**src/rtl/ram_block_mover.sv**
```systemverilog
// ====================================================================
// ram_block_mover : FILL / COPY / CHECKSUM bus master for the data RAM
// Rev 1.0
// ====================================================================
`default_nettype none

module ram_block_mover #(
  parameter int ADDR_W    = 8,
  parameter int DATA_W    = 8,
  parameter int MEM_DEPTH = 64
) (
  input  logic              clk,
  input  logic              reset,
  input  logic              cmd_valid,
  output logic              cmd_ready,
  input  logic [1:0]        cmd_op,
  input  logic [ADDR_W-1:0] cmd_src,
  input  logic [ADDR_W-1:0] cmd_dst,
  input  logic [6:0]        cmd_len,
  input  logic [DATA_W-1:0] cmd_data,
  output logic              busy,
  output logic              done,
  output logic              err,
  output logic [DATA_W-1:0] result,
  output logic              MemRead,
  output logic              MemWrite,
  output logic [ADDR_W-1:0] Address,
  output logic [DATA_W-1:0] WriteData,
  input  logic [DATA_W-1:0] mem_rdata
);

  typedef enum logic [1:0] {
    IDLE = 2'd0,
    RD   = 2'd1,
    WR   = 2'd2,
    FIN  = 2'd3
  } state_t;

  localparam logic [1:0] OP_FILL = 2'd0;
  localparam logic [1:0] OP_COPY = 2'd1;
  localparam logic [1:0] OP_CSUM = 2'd2;
  localparam logic [1:0] OP_RSVD = 2'd3;
  localparam logic [ADDR_W:0] DEPTH_LIM = (ADDR_W+1)'(MEM_DEPTH);

  state_t              state_q, state_d;
  logic [1:0]          op_q, op_d;
  logic [ADDR_W-1:0]   src_q, src_d;
  logic [ADDR_W-1:0]   dst_q, dst_d;
  logic [6:0]          len_q, len_d;
  logic [DATA_W-1:0]   fill_q, fill_d;
  logic [6:0]          idx_q, idx_d;
  logic [DATA_W-1:0]   hold_q, hold_d;
  logic [DATA_W-1:0]   acc_q, acc_d;
  logic                cmd_ready_q, cmd_ready_d;
  logic                busy_q, busy_d;
  logic                done_q, done_d;
  logic                err_q, err_d;
  logic [DATA_W-1:0]   result_q, result_d;
  logic                mem_read_q, mem_read_d;
  logic                mem_write_q, mem_write_d;
  logic [ADDR_W-1:0]   address_q, address_d;
  logic [DATA_W-1:0]   wdata_q, wdata_d;

  // Range checks are one bit wider than the address so src+len cannot wrap.
  logic [ADDR_W:0]     src_end;
  logic [ADDR_W:0]     dst_end;
  logic                cmd_bad;
  logic [6:0]          idx_nx;
  logic                last;

  assign src_end = {1'b0, cmd_src} + (ADDR_W+1)'(cmd_len);
  assign dst_end = {1'b0, cmd_dst} + (ADDR_W+1)'(cmd_len);
  assign cmd_bad = (cmd_op == OP_RSVD)
                || ((cmd_op != OP_FILL) && (src_end > DEPTH_LIM))
                || ((cmd_op != OP_CSUM) && (dst_end > DEPTH_LIM));
  assign idx_nx  = idx_q + 7'd1;
  assign last    = (idx_nx == len_q);

  always_comb begin
    state_d     = state_q;
    op_d        = op_q;
    src_d       = src_q;
    dst_d       = dst_q;
    len_d       = len_q;
    fill_d      = fill_q;
    idx_d       = idx_q;
    hold_d      = hold_q;
    acc_d       = acc_q;
    result_d    = result_q;
    err_d       = 1'b0;
    mem_read_d  = 1'b0;
    mem_write_d = 1'b0;
    address_d   = '0;
    wdata_d     = '0;

    // Outputs are registered, so each branch sets up the access of the next cycle.
    case (state_q)
      IDLE: begin
        if (cmd_valid && cmd_ready_q) begin
          op_d     = cmd_op;
          src_d    = cmd_src;
          dst_d    = cmd_dst;
          len_d    = cmd_len;
          fill_d   = cmd_data;
          idx_d    = '0;
          acc_d    = '0;
          result_d = '0;
          if (cmd_bad) begin
            state_d = FIN;
            err_d   = 1'b1;
          end else if (cmd_len == 7'd0) begin
            state_d = FIN;
          end else if (cmd_op == OP_FILL) begin
            state_d     = WR;
            mem_write_d = 1'b1;
            address_d   = cmd_dst;
            wdata_d     = cmd_data;
          end else begin
            state_d    = RD;
            mem_read_d = 1'b1;
            address_d  = cmd_src;
          end
        end
      end
      RD: begin
        if (op_q == OP_COPY) begin
          hold_d      = mem_rdata;
          state_d     = WR;
          mem_write_d = 1'b1;
          address_d   = dst_q + ADDR_W'(idx_q);
          wdata_d     = hold_d;
        end else begin
          acc_d = acc_q + mem_rdata;
          if (last) begin
            state_d  = FIN;
            result_d = acc_d;
          end else begin
            idx_d      = idx_nx;
            mem_read_d = 1'b1;
            address_d  = src_q + ADDR_W'(idx_nx);
          end
        end
      end
      WR: begin
        if (last) begin
          state_d = FIN;
        end else begin
          idx_d = idx_nx;
          if (op_q == OP_FILL) begin
            mem_write_d = 1'b1;
            address_d   = dst_q + ADDR_W'(idx_nx);
            wdata_d     = fill_q;
          end else begin
            state_d    = RD;
            mem_read_d = 1'b1;
            address_d  = src_q + ADDR_W'(idx_nx);
          end
        end
      end
      FIN:     state_d = IDLE;
      default: state_d = IDLE;
    endcase

    cmd_ready_d = (state_d == IDLE);
    busy_d      = (state_d != IDLE);
    done_d      = (state_d == FIN);
  end

  always_ff @(posedge clk) begin
    if (reset) begin
      state_q     <= IDLE;
      op_q        <= '0;
      src_q       <= '0;
      dst_q       <= '0;
      len_q       <= '0;
      fill_q      <= '0;
      idx_q       <= '0;
      hold_q      <= '0;
      acc_q       <= '0;
      cmd_ready_q <= 1'b1;
      busy_q      <= 1'b0;
      done_q      <= 1'b0;
      err_q       <= 1'b0;
      result_q    <= '0;
      mem_read_q  <= 1'b0;
      mem_write_q <= 1'b0;
      address_q   <= '0;
      wdata_q     <= '0;
    end else begin
      state_q     <= state_d;
      op_q        <= op_d;
      src_q       <= src_d;
      dst_q       <= dst_d;
      len_q       <= len_d;
      fill_q      <= fill_d;
      idx_q       <= idx_d;
      hold_q      <= hold_d;
      acc_q       <= acc_d;
      cmd_ready_q <= cmd_ready_d;
      busy_q      <= busy_d;
      done_q      <= done_d;
      err_q       <= err_d;
      result_q    <= result_d;
      mem_read_q  <= mem_read_d;
      mem_write_q <= mem_write_d;
      address_q   <= address_d;
      wdata_q     <= wdata_d;
    end
  end

  assign cmd_ready = cmd_ready_q;
  assign busy      = busy_q;
  assign done      = done_q;
  assign err       = err_q;
  assign result    = result_q;
  assign MemRead   = mem_read_q;
  assign MemWrite  = mem_write_q;
  assign Address   = address_q;
  assign WriteData = wdata_q;

endmodule

`default_nettype wire

```
**config.mk**
```make
export PLATFORM = asap7
export DESIGN_NAME = ram_block_mover
export DESIGN_NICKNAME = d
export VERILOG_FILES = /design/src/rtl/ram_block_mover.sv
export SDC_FILE = /design/constraint.sdc
export NUM_CORES = 1
export LEC_CHECK = 0
export BUFFER_PORTS_ARGS = -buffer_cell BUFx4_ASAP7_75t_R
export CORE_MARGIN = 1
export CORE_UTILIZATION = 50
export CORNER = BC
export CTS_CLUSTER_DIAMETER = 40
export DETAILED_ROUTE_END_ITERATION = 8
export PLACE_DENSITY = 0.81
export SETUP_SLACK_MARGIN = 10.0
export SYNTH_ARGS = -nofsm -noshare
export SYNTH_HDL_FRONTEND = slang
export SYNTH_SLANG_ARGS = --single-unit
export TNS_END_PERCENT = 20
```
**constraint.sdc**
```tcl
# times in ps, capacitances in fF
create_clock -name clk -period 680 [get_ports clk]
set_clock_uncertainty 15 [all_clocks]
set_input_delay 68 -clock clk [delete_from_list [all_inputs] [get_ports clk]]
set_output_delay 68 -clock clk [all_outputs]
set_load 10 [all_outputs]
```
==> summary.txt, run 1 <==
Timing
  • Worst-Margin Slew: 242 ps
  • Fin crit share: 56.0%
  • Worst slew margin: 24.5%
  • Setup TNS: 0 ps
  • Pins Over Slew Limit: 0
  • Final hold viol count: 0
  • FMAX: 2630 MHz
  • Post-route minimum period: 381 ps
  • Unrepaired setup endpoints after global routing: no
  • Final setup viols: 0

GRT
  • First-pass GRT wire length: 2600 µm
  • Vias in the first global route: 5,317
  • Largest net degree at the start of global routing: 55
  • GRT Overall Usage: 9.56%
  • Global route total overflow: 0

Critical path
  • CP required: 702 ps
  • Slowest CP cell: DFFHQNx1
  • Arr. time, crit path: 403 ps
  • Most used cell, CP: FAx1
  • Buffers & Inverters on Critical Path: 0
  • Crit-path max cell delay: 76 ps
  • Critical Path Source Type: register
  • FF-to-FF setup slack: 299 ps
  • Worst Path Max Fanout: 14
  • Crit Path Category: register to register
  • Reg2Reg Depth: 11
  • Crit end category: register
  • Critical-path cell list: NOR2x1 > XNOR2x2 > FAx1 > FAx1 > FAx1 > XOR2x2 > XNOR2x2 > AND2x2 > AO21x1 > OA222x2 > AOI21x1
  • Top Family by Delay on Critical Path: XOR/XNOR gates
  • RR Startpoint: idx_q[0]
  • R2R Path End: Address[5]

Synthesis
  • Post-synth top area share: 29.9%
  • Post-synth net total: 670
  • Flops & latches, synth: 80
  • Post-synthesis cell type count: 37
  • Adder-Cell Fraction of Synth Area: 7.41%
  • Post-synthesis sequential area ratio: 29.9%
  • Post-Syn Instances: 606
  • Xor-xnor portion of the synthesized cell area: 9.65%
  • Synth warn: 1
  • Cell taking the most area after synthesis: DFFHQNx1
  • Area of the mapped netlist: 78.1 µm²
  • Complex-gate fraction of the synthesized area: 25.4%
  • Simple-gate portion of the synthesized area: 19.3%
  • Main area contributors after synthesis: DFFHQNx1 30%, OA211x2 5.7%, FAx1 5.2%, XNOR2x2 4.9%, INVx1 4.8%
  • Main combinational cell family by area after synthesis: compound AO/OA/AOI/OAI gates
  • Syn Area/Cell: 0.129 µm²

Routing
  • Vias/cell: 7.65
  • Wirelength per Cell: 2.18 µm
  • Starting DRT DRC Count: 178
  • Vias: 5,733
  • Drt pass-1 iters: 4
  • Post-route DRC: 0
  • Routed Wire Length: 1630 µm
  • Antenna viol nets, final: 0

Power and ir drop
  • Clk pwr share: 16.9%
  • Switching share of power: 39.1%
  • Power density cells: 10,300 mW/mm²
  • Sequential Power Share: 33.0%
  • Internal: 0.554 mW
  • Sw Pwr: 0.356 mW
  • Leakage: 59.1 nW
  • Worst ir drop on vdd: 3600 µV
  • Combinational power share: 50.1%

CTS
  • CTS Buf Count: 9
  • Worst skew pair latency: 50 ps
  • CTS tree: done
  • Cts-stage hold buffer count: 0
  • Root buf cell: BUFx4
  • Post-CTS Setup Bufs: 0
  • Clock sink total: 80
  • Post-CTS Resized: 0
  • Clock slew at reported path FFs: 19 ps
  • H-tree Lvls: 3
  • CTS Buffer Depth: 2

Floorplanning
  • Core area: 151 µm²
  • Die footprint: 210 µm²
  • Boundary Pins: 74
  • Die width: 14.5 µm
  • Starting density of the core: 51.8%
  • Die Height: 14.5 µm
  • Row cnt: 45

Layout
  • Area grow syn2layout: 12.7%
  • Ratio of cells with drive above 1 in the final layout: 44.5%
  • Fillers: 716
  • Diodes inserted: 0
  • Total Nets Final: 718
  • Fin area: 88.0 µm²

Flow run
  • MaxCap Viol Count: 0

Placed design
  • IO buf count: 73
  • Routability cong.: 0.577
  • Area after DPL: 85.4 µm²
  • Hpwl dp: 1240 µm

Hold path
  • Worst Hold Endpoint: acc_q[7]
  • Min-Delay Startpoint: reset
  • Hold Path Class: input pin to register
  • WHS Path Cells: 2

Outcome
  • Status: completed
-- final cells by class --
type                       count  area [µm²]  area share (%)
clock buffer                  13        2.10            2.38
clock inverter                 3       0.496           0.563
inverter                      85        3.72            4.22
multi-input combinational    404        48.2            54.8
sequential                    80        23.3            26.5
tap                           90        2.62            2.98
timing repair buffer          74        7.54            8.56
-- state kept, by name (all words and copies together) (netlist names), 7 cells and up --
name	flops
result	8
Address	8
src_q	8
len_q	7
fill_q	8
WriteData	8
dst_q	8
idx_q	7
acc_q	8
-- layout by cell type (no fill, tap or decap), types with 12 or more instances in the layout --
cell / n
INVx1: 85
BUFx4: 82
DFFHQNx1: 80
OA211x2: 38
AND2x2: 36
OR2x2: 31
NAND2x1: 29
XNOR2x2: 24
XOR2x2: 23
OA21x2: 22
FAx1: 20
AO32x1: 18
NOR2x1: 17
AO21x1: 17
AOI21x1: 15
AND3x1: 15
MAJx2: 13
OR3x1: 12
-- per-stage QoR --
stage / instances / setup WS (ps) / util [%] / power, mW / hold slack, ps
3_3_place_gp: 733 / 302 / 56.6 / 0.754 / 27.8
6_report: 749 / 299 / 58.3 / 0.909 / 20.3
5_1_grt: 749 / 291 / 58.3 / 0.934 / 18.0
4_1_cts: 749 / 303 / 58.3 / 0.907 / 19.1
2_1_floorplan: 606 / 321 / - / 0.696 / 26.4
3_5_place_dp: 733 / 295 / 56.6 / 0.759 / 27.6
-- per-layer routing --
metal / share of wire (%) / track usage [%] / wire, µm
M2: 37 / 21.6 / 601
M3: 50 / 19.3 / 812
M4: 10 / 3.06 / 168
M5: 2.9 / 2.38 / 48
M6: 0 / 0 / 0
M7: 0 / 0 / 0
-- Yosys cell counts --
cell and n:
INVx1 85, DFFHQNx1 80, OA211x2 38, AND2x2 36, BUFx2 33, OR2x2 31, NAND2x1 29, XNOR2x2 24
XOR2x2 23, OA21x2 22, FAx1 20, AO32x1 18, AO21x1 17, NOR2x1 17, AND3x1 15, AOI21x1 15
MAJx2 13, OR3x1 12, OAI22x1 10, OR4x1 10, AO221x1 8, AO22x2 8, AO22x1 7, AOI211x1 5
AND4x1 4, AOI22x1 3, NAND3x1 3, NOR3x1 3, OA31x2 3, OAI21x1 3, AO211x2 2, BUFx3 2
OA222x2 2, OR5x1 2, BUFx4f 1, BUFx6f 1, OR2x6 1
-- power by group through the flow --
stage / Clock (mW) / Combinational, mW / Sequential [mW]
2_1_floorplan: 0 / 0.400 / 0.296
3_3_place_gp: 0 / 0.447 / 0.307
3_5_place_dp: 0 / 0.451 / 0.307
4_1_cts: 0.154 / 0.453 / 0.300
5_1_grt: 0.160 / 0.471 / 0.303
6_report: 0.154 / 0.456 / 0.300
-- worst max-delay path by stage --
stage,start,to,slack [ps],cells past startpoint
CTS,idx_q[0],Address[5],303,11
global route,idx_q[0],Address[5],291,11
global placement,cmd_len[0],WriteData[7],302,12
detailed placement,cmd_len[0],WriteData[7],295,12
finish,idx_q[0],Address[5],299,11
floorplan,cmd_len[0],WriteData[7],321,13
-- kinds of logic (layout without fill, tap and decap cells) --
group,Yosys count,after routing
buf+inv,122,175
compound gates,161,161
fa+ha+maj,33,33
simple gates,163,163
flops,80,80
xor+xnor,47,47
Note: power is estimated with default switching activity, not from simulation.
==> run 2, diff against run 1 <==
- PLACE_DENSITY: 0.81 -> 0.84
- clock period: 680 -> 346 ps (I/O delays scaled with it)
==> run 2 against run 1 <==
Against the previous run:
- largest power group unchanged
- flip-flop and latch count unchanged
- first-iteration DRC count decreased by 3.4%
- critical path depth increased by 4
- combinational power increased by 100%
- register-to-register slack got worse by 290 ps
- routed wire length increased by 2.3%
- worst hold slack got worse by 17 ps
- fmax increased by 13%
==> summary.txt, run 2 (synthesized netlist as in run 1, its figures left out) <==
Routing
  • Starting DRT DRC Count: 172 (was 178)
  • Drt pass-1 iters: 4 (unchanged)
  • Antenna viol nets, final: 0 (unchanged)
  • Post-route DRC: 0 (unchanged)
  • Routed Wire Length: 1670 µm (was 1630 µm)
  • Vias/cell: 7.33 (was 7.65)
  • Wirelength per Cell: 2.09 µm (was 2.18 µm)
  • Vias: 5,850 (was 5,733)

Layout
  • Ratio of cells with drive above 1 in the final layout: 48.6% (was 44.5%)
  • Diodes inserted: 0 (unchanged)
  • Most frequent cells in the layout: 85 x INVx1, 82 x BUFx4, 79 x DFFHQNx1 (was 85 x INVx1, 82 x BUFx4, 80 x DFFHQNx1)
  • Total Nets Final: 767 (was 718)
  • Area grow syn2layout: 17.4% (was 12.7%)
  • Commonest non-fill, non-tap cell in the layout: INVx1 (unchanged)
  • Fin area: 91.7 µm² (was 88.0 µm²)
  • Final core utilization: 60.8% (was 58.3%)
  • Finished Layout Cells: 798 (was 749)
  • Fillers: 678 (was 716)

Critical path
  • Arr. time, crit path: 367 ps (was 403 ps)
  • Reg2Reg Depth: 15 (was 11)
  • Crit-path max cell delay: 42 ps (was 76 ps)
  • R2R Path End: result[7] (was Address[5])
  • Slowest CP cell: DFFHQNx1 (unchanged)
  • Worst Path Max Fanout: 2 (was 14)
  • CP required: 375 ps (was 702 ps)
  • Crit Path Category: register to register (unchanged)
  • Critical-path cell list: INVx1 > NAND2x1 > FAx1 > INVx1 > FAx1 > FAx1 > INVx1 > FAx1 > FAx1 > FAx1 > XOR2x2 > XNOR2x2 > OA21x2 > AO221x1 > INVx1 (was NOR2x1 > XNOR2x2 > FAx1 > FAx1 > FAx1 > XOR2x2 > XNOR2x2 > AND2x2 > AO21x1 > OA222x2 > AOI21x1)
  • Crit end category: register (unchanged)
  • Buffers & Inverters on Critical Path: 4 (was 0)
  • FF-to-FF setup slack: 8 ps (was 299 ps)
  • Top Family by Delay on Critical Path: adder cells (was XOR/XNOR gates)
  • RR Startpoint: acc_q[0] (was idx_q[0])
  • Most used cell, CP: FAx1 (unchanged)
  • Critical Path Source Type: register (unchanged)

Outcome
  • Status: completed (unchanged)

Hold path
  • WHS Path Cells: 3 (was 2)
  • Hold Path Class: input pin to register (unchanged)
  • Min-Delay Startpoint: mem_rdata[2] (was reset)
  • Worst Hold Endpoint: WriteData[2] (was acc_q[7])

Placed design
  • Hpwl dp: 1300 µm (was 1240 µm)
  • Routability cong.: 0.615 (was 0.577)
  • DP Cell Count: 751 (was 733)
  • DP Worst Slack: 3.11 ps (was 295 ps)
  • IO buf count: 73 (unchanged)
  • Area after DPL: 87.1 µm² (was 85.4 µm²)

GRT
  • Vias in the first global route: 5,556 (was 5,317)
  • Largest net degree at the start of global routing: 54 (was 55)
  • GRT Overall Usage: 9.96% (was 9.56%)
  • Global route total overflow: 0 (unchanged)
  • First-pass GRT wire length: 2710 µm (was 2600 µm)

Timing
  • FMAX: 2960 MHz (was 2630 MHz)
  • Worst slew margin: 69.5% (was 24.5%)
  • Post-route minimum period: 338 ps (was 381 ps)
  • Setup ws final: 7.69 ps (was 299 ps)
  • Unrepaired setup endpoints after global routing: yes (was no)
  • Pins Over Slew Limit: 0 (unchanged)
  • Final hold viol count: 0 (unchanged)
  • Worst-Margin Slew: 97.6 ps (was 242 ps)
  • Hold slack: 3.34 ps (was 20.3 ps)
  • Setup TNS: 0 ps (unchanged)
  • Fin crit share: 97.8% (was 56.0%)
  • Final setup viols: 0 (unchanged)

Floorplanning
  • Row cnt: 45 (unchanged)
  • Die footprint: 210 µm² (unchanged)
  • Die width: 14.5 µm (unchanged)
  • Starting density of the core: 51.8% (unchanged)
  • Core area: 151 µm² (unchanged)
  • Die Height: 14.5 µm (unchanged)
  • Boundary Pins: 74 (unchanged)

CTS
  • Root buf cell: BUFx4 (unchanged)
  • Clock sink total: 80 (unchanged)
  • Clock slew at reported path FFs: 20 ps (was 19 ps)
  • Worst skew pair latency: 49 ps (was 50 ps)
  • CTS tree: done (unchanged)
  • CTS Buffer Depth: 2 (unchanged)
  • H-tree Lvls: 3 (unchanged)
  • CTS Buf Count: 9 (unchanged)

Power and ir drop
  • Power density cells: 19,400 mW/mm² (was 10,300 mW/mm²)
  • Worst ir drop on vdd: 4710 µV (was 3600 µV)
  • Leakage: 62.6 nW (was 59.1 nW)
  • Power Total: 1.78 mW (was 0.909 mW)

Flow run
  • MaxCap Viol Count: 0 (unchanged)
==> run 2: changes by cell type in the layout (fill, tap and decap cells not counted), moves of 2 or more <==
cell / delta
BUFx2: +30
BUFx12: +2
BUFx4f: +2
BUFx24: -2
BUFx3: +16
==> run 2: layout make-up <==
type	instances	area [µm²]	area share, %
clock buffer	13	1.74	1.89
timing repair buffer	123	11.5	12.5
inverter	85	3.72	4.05
sequential	80	23.3	25.5
clock inverter	3	0.539	0.588
multi-input combinational	404	48.3	52.7
tap	90	2.62	2.86
==> run 2: tightest hold or removal path: stages <==
cell,delay (ps)
BUFx4,16
AO32x1,16
AO22x2,14
==> run 2: routing by layer <==
layer / GRT usage (%) / wire (µm) / vias up
M2: 21.3 / 571 / 3183
M6: 0 / 0 / 0
M3: 21.0 / 852 / 383
M4: 3.23 / 192 / 55
M7: 0 / 0 / -
M5: 2.69 / 52 / 0
M1: - / - / 2229
==> run 2: where the power goes <==
part / switching, mW / internal (mW)
sequential: 0.0754 / 0.506
combinational: 0.499 / 0.426
clock: 0.134 / 0.135
total: 0.708 / 1.07
==> run 2: worst max path at each step <==
stage | start | endpoint | slack, ps | cells past startpoint
after floorplan | idx_q[0] | Address[5] | 10 | 12
after global placement | mem_rdata[0] | result[7] | 10 | 15
after detailed placement | mem_rdata[0] | result[7] | 3 | 15
after CTS | acc_q[0] | result[7] | 7 | 15
after global routing | acc_q[0] | result[7] | -3 | 15
final | acc_q[0] | result[7] | 8 | 15
==> run 2: what timing repair did <==
| item | 4_1_cts | 5_1_grt |
|---|---|---|
| endpoints found under the setup margin | 1 | 3 |
| pin swaps | 1 | 8 |
| hold buffers | 27 | 4 |
| resized for setup | 0 | 3 |
| setup buffers | 0 | 0 |
| hold endpoints to repair | 28 | 4 |
==> run 3, diff against run 2 <==
- BUFFER_PORTS_ARGS: -buffer_cell BUFx4_ASAP7_75t_R -> default
- DONT_BUFFER_PORTS: default -> 1
- PLACE_DENSITY: 0.84 -> 0.78
==> run 3 against run 2 <==
Against the previous run:
- clock power increased by 9.7%
- global-route usage increased by 0.23 points
- first-iteration DRC count increased by 7.6%
- sequential share of layout area increased by 1.0 points
==> summary.txt, run 3 (synthesized netlist as in run 1, its figures left out) <==
Layout
  • Total Nets Final: 744 (was 767)
  • Commonest non-fill, non-tap cell in the layout: INVx1 (unchanged)
  • Area occupied by multi-input gates: 48.3 µm² (unchanged)
  • Area grow syn2layout: 12.9% (was 17.4%)
  • Fillers: 679 (was 678)
  • Diodes inserted: 0 (unchanged)
  • Ratio of cells with drive above 1 in the final layout: 47.0% (was 48.6%)
  • Most frequent cells in the layout: 85 x INVx1, 82 x BUFx2, 78 x DFFHQNx1 (was 85 x INVx1, 82 x BUFx4, 79 x DFFHQNx1)
  • Storage element area: 23.4 µm² (was 23.3 µm²)

Routing
  • Wirelength per Cell: 2.24 µm (was 2.09 µm)
  • Vias: 5,809 (was 5,850)
  • Vias/cell: 7.50 (was 7.33)
  • Drt pass-1 iters: 6 (was 4)
  • Post-route DRC: 0 (unchanged)
  • Routed wl M3: 899 µm (was 852 µm)
  • Routed Wire Length: 1740 µm (was 1670 µm)
  • WL M2: 575 µm (was 571 µm)
  • Antenna viol nets, final: 0 (unchanged)
  • WL M4: 191 µm (was 192 µm)
  • Starting DRT DRC Count: 185 (was 172)

CTS
  • CTS Buf Count: 9 (unchanged)
  • Root buf cell: BUFx4 (unchanged)
  • Worst skew pair latency: 50 ps (was 49 ps)
  • Clock sink total: 80 (unchanged)
  • H-tree Lvls: 3 (unchanged)
  • CTS tree: done (unchanged)
  • Clock slew at reported path FFs: 20 ps (about the same)
  • CTS Buffer Depth: 2 (unchanged)

GRT
  • Largest net degree at the start of global routing: 44 (was 54)
  • Global route total overflow: 0 (unchanged)
  • Vias in the first global route: 5,489 (was 5,556)
  • First-pass GRT wire length: 2750 µm (was 2710 µm)
  • GRT Overall Usage: 10.2% (was 9.96%)

Critical path
  • CP required: 367 ps (was 375 ps)
  • Worst Path Max Fanout: 6 (was 2)
  • Arr. time, crit path: 351 ps (was 367 ps)
  • Critical Path Source Type: register (unchanged)
  • Crit end category: register (unchanged)
  • Crit Path Category: register to register (unchanged)

Placed design
  • Hpwl dp: 1300 µm (about the same)
  • DP Worst Slack: 10.7 ps (was 3.11 ps)
  • Routability cong.: 0.581 (was 0.615)
  • IO buf count: 0 (was 73)

Power and ir drop
  • Leakage: 59.1 nW (was 62.6 nW)
  • Worst ir drop on vdd: 6360 µV (was 4710 µV)
  • Power density cells: 20,100 mW/mm² (was 19,400 mW/mm²)

Floorplanning
  • Die footprint: 210 µm² (unchanged)
  • Boundary Pins: 74 (unchanged)
  • Core area: 151 µm² (unchanged)
  • Die Height: 14.5 µm (unchanged)
  • Starting density of the core: 51.8% (unchanged)
  • Die width: 14.5 µm (unchanged)
  • Row cnt: 45 (unchanged)

Timing
  • FMAX: 3030 MHz (was 2960 MHz)
  • Setup ws final: 16.3 ps (was 7.69 ps)
  • Unrepaired setup endpoints after global routing: yes (unchanged)
  • Setup TNS: 0 ps (unchanged)
  • Worst-Margin Slew: 98.4 ps (was 97.6 ps)
  • Final setup viols: 0 (unchanged)
  • Pins Over Slew Limit: 0 (unchanged)
  • Final hold viol count: 0 (unchanged)
  • Hold slack: 1.56 ps (was 3.34 ps)
  • Fin crit share: 95.3% (was 97.8%)
  • Post-route minimum period: 330 ps (was 338 ps)
  • Worst slew margin: 69.2% (was 69.5%)

Flow run
  • MaxCap Viol Count: 0 (unchanged)

Outcome
  • Status: completed (unchanged)

Hold path
  • Hold Path Class: input pin to register (unchanged)
[run 3: timing repair]
action                                  in CTS  in global routing
gates resized for setup                      0                  1
setup buffers                                2                  0
hold endpoints to repair                    58                  2
endpoints found under the setup margin       1                  6
hold buffers                                80                  2
[run 3: routing by layer]
metal  up-vias  share of wire, %  track usage [%]
M1        2183                 -                -
M6           0                 0                0
M2        3135                33             21.9
M5           0               4.2             3.10
M7           -                 0                0
M4          66                11             2.92
M3         425                52             21.4
[run 3: critical path, stage by stage (launching register included)]
cell and delay [ps]:
DFFHQNx2 56, BUFx6f 21, XOR2x2 27, FAx1 19, FAx1 21, INVx1 17
FAx1 33, XOR2x2 35, XNOR2x2 25, AO21x1 14, OA222x2 24, AOI21x1 8
[run 3: path summary, 6_finish.rpt]
kind | startpoint | endpoint | slack, ps | cells after the start
setup / recovery | idx_q[1] | Address[4] | 16 | 11
hold / removal | cmd_src[7] | src_q[7] | 2 | 3
setup reg to reg | idx_q[1] | Address[4] | 16 | 11
hold reg to reg | result[3] | result[3] | 33 | 2
[run 3: metrics by stage]
| step | std cells | utilization, % | power (mW) | cell area [µm²] |
|---|---|---|---|---|
| CTS | 773 | 58.3 | 1.76 | 88.0 |
| finish | 775 | 58.4 | 1.77 | 88.2 |
| global placement | 675 | 52.6 | 1.42 | 79.4 |
| detailed placement | 675 | 52.6 | 1.43 | 79.4 |
| global route | 775 | 58.4 | 1.82 | 88.2 |
| floorplan | 606 | - | 1.37 | 78.3 |
[run 3: layout make-up]
class                      count  share of cell area, %
clock inverter                 3                  0.562
multi-input combinational    404                   54.8
inverter                      85                   4.22
clock buffer                  13                   2.30
sequential                    80                   26.5
timing repair buffer         100                   8.70
tap                           90                   2.98
[run 3: where the power goes]
part,switching [mW],internal (mW),leakage (nW)
registers,0.0762,0.506,13.1
clock network,0.136,0.159,2.00
logic,0.492,0.400,44.0
total,0.704,1.07,59.1
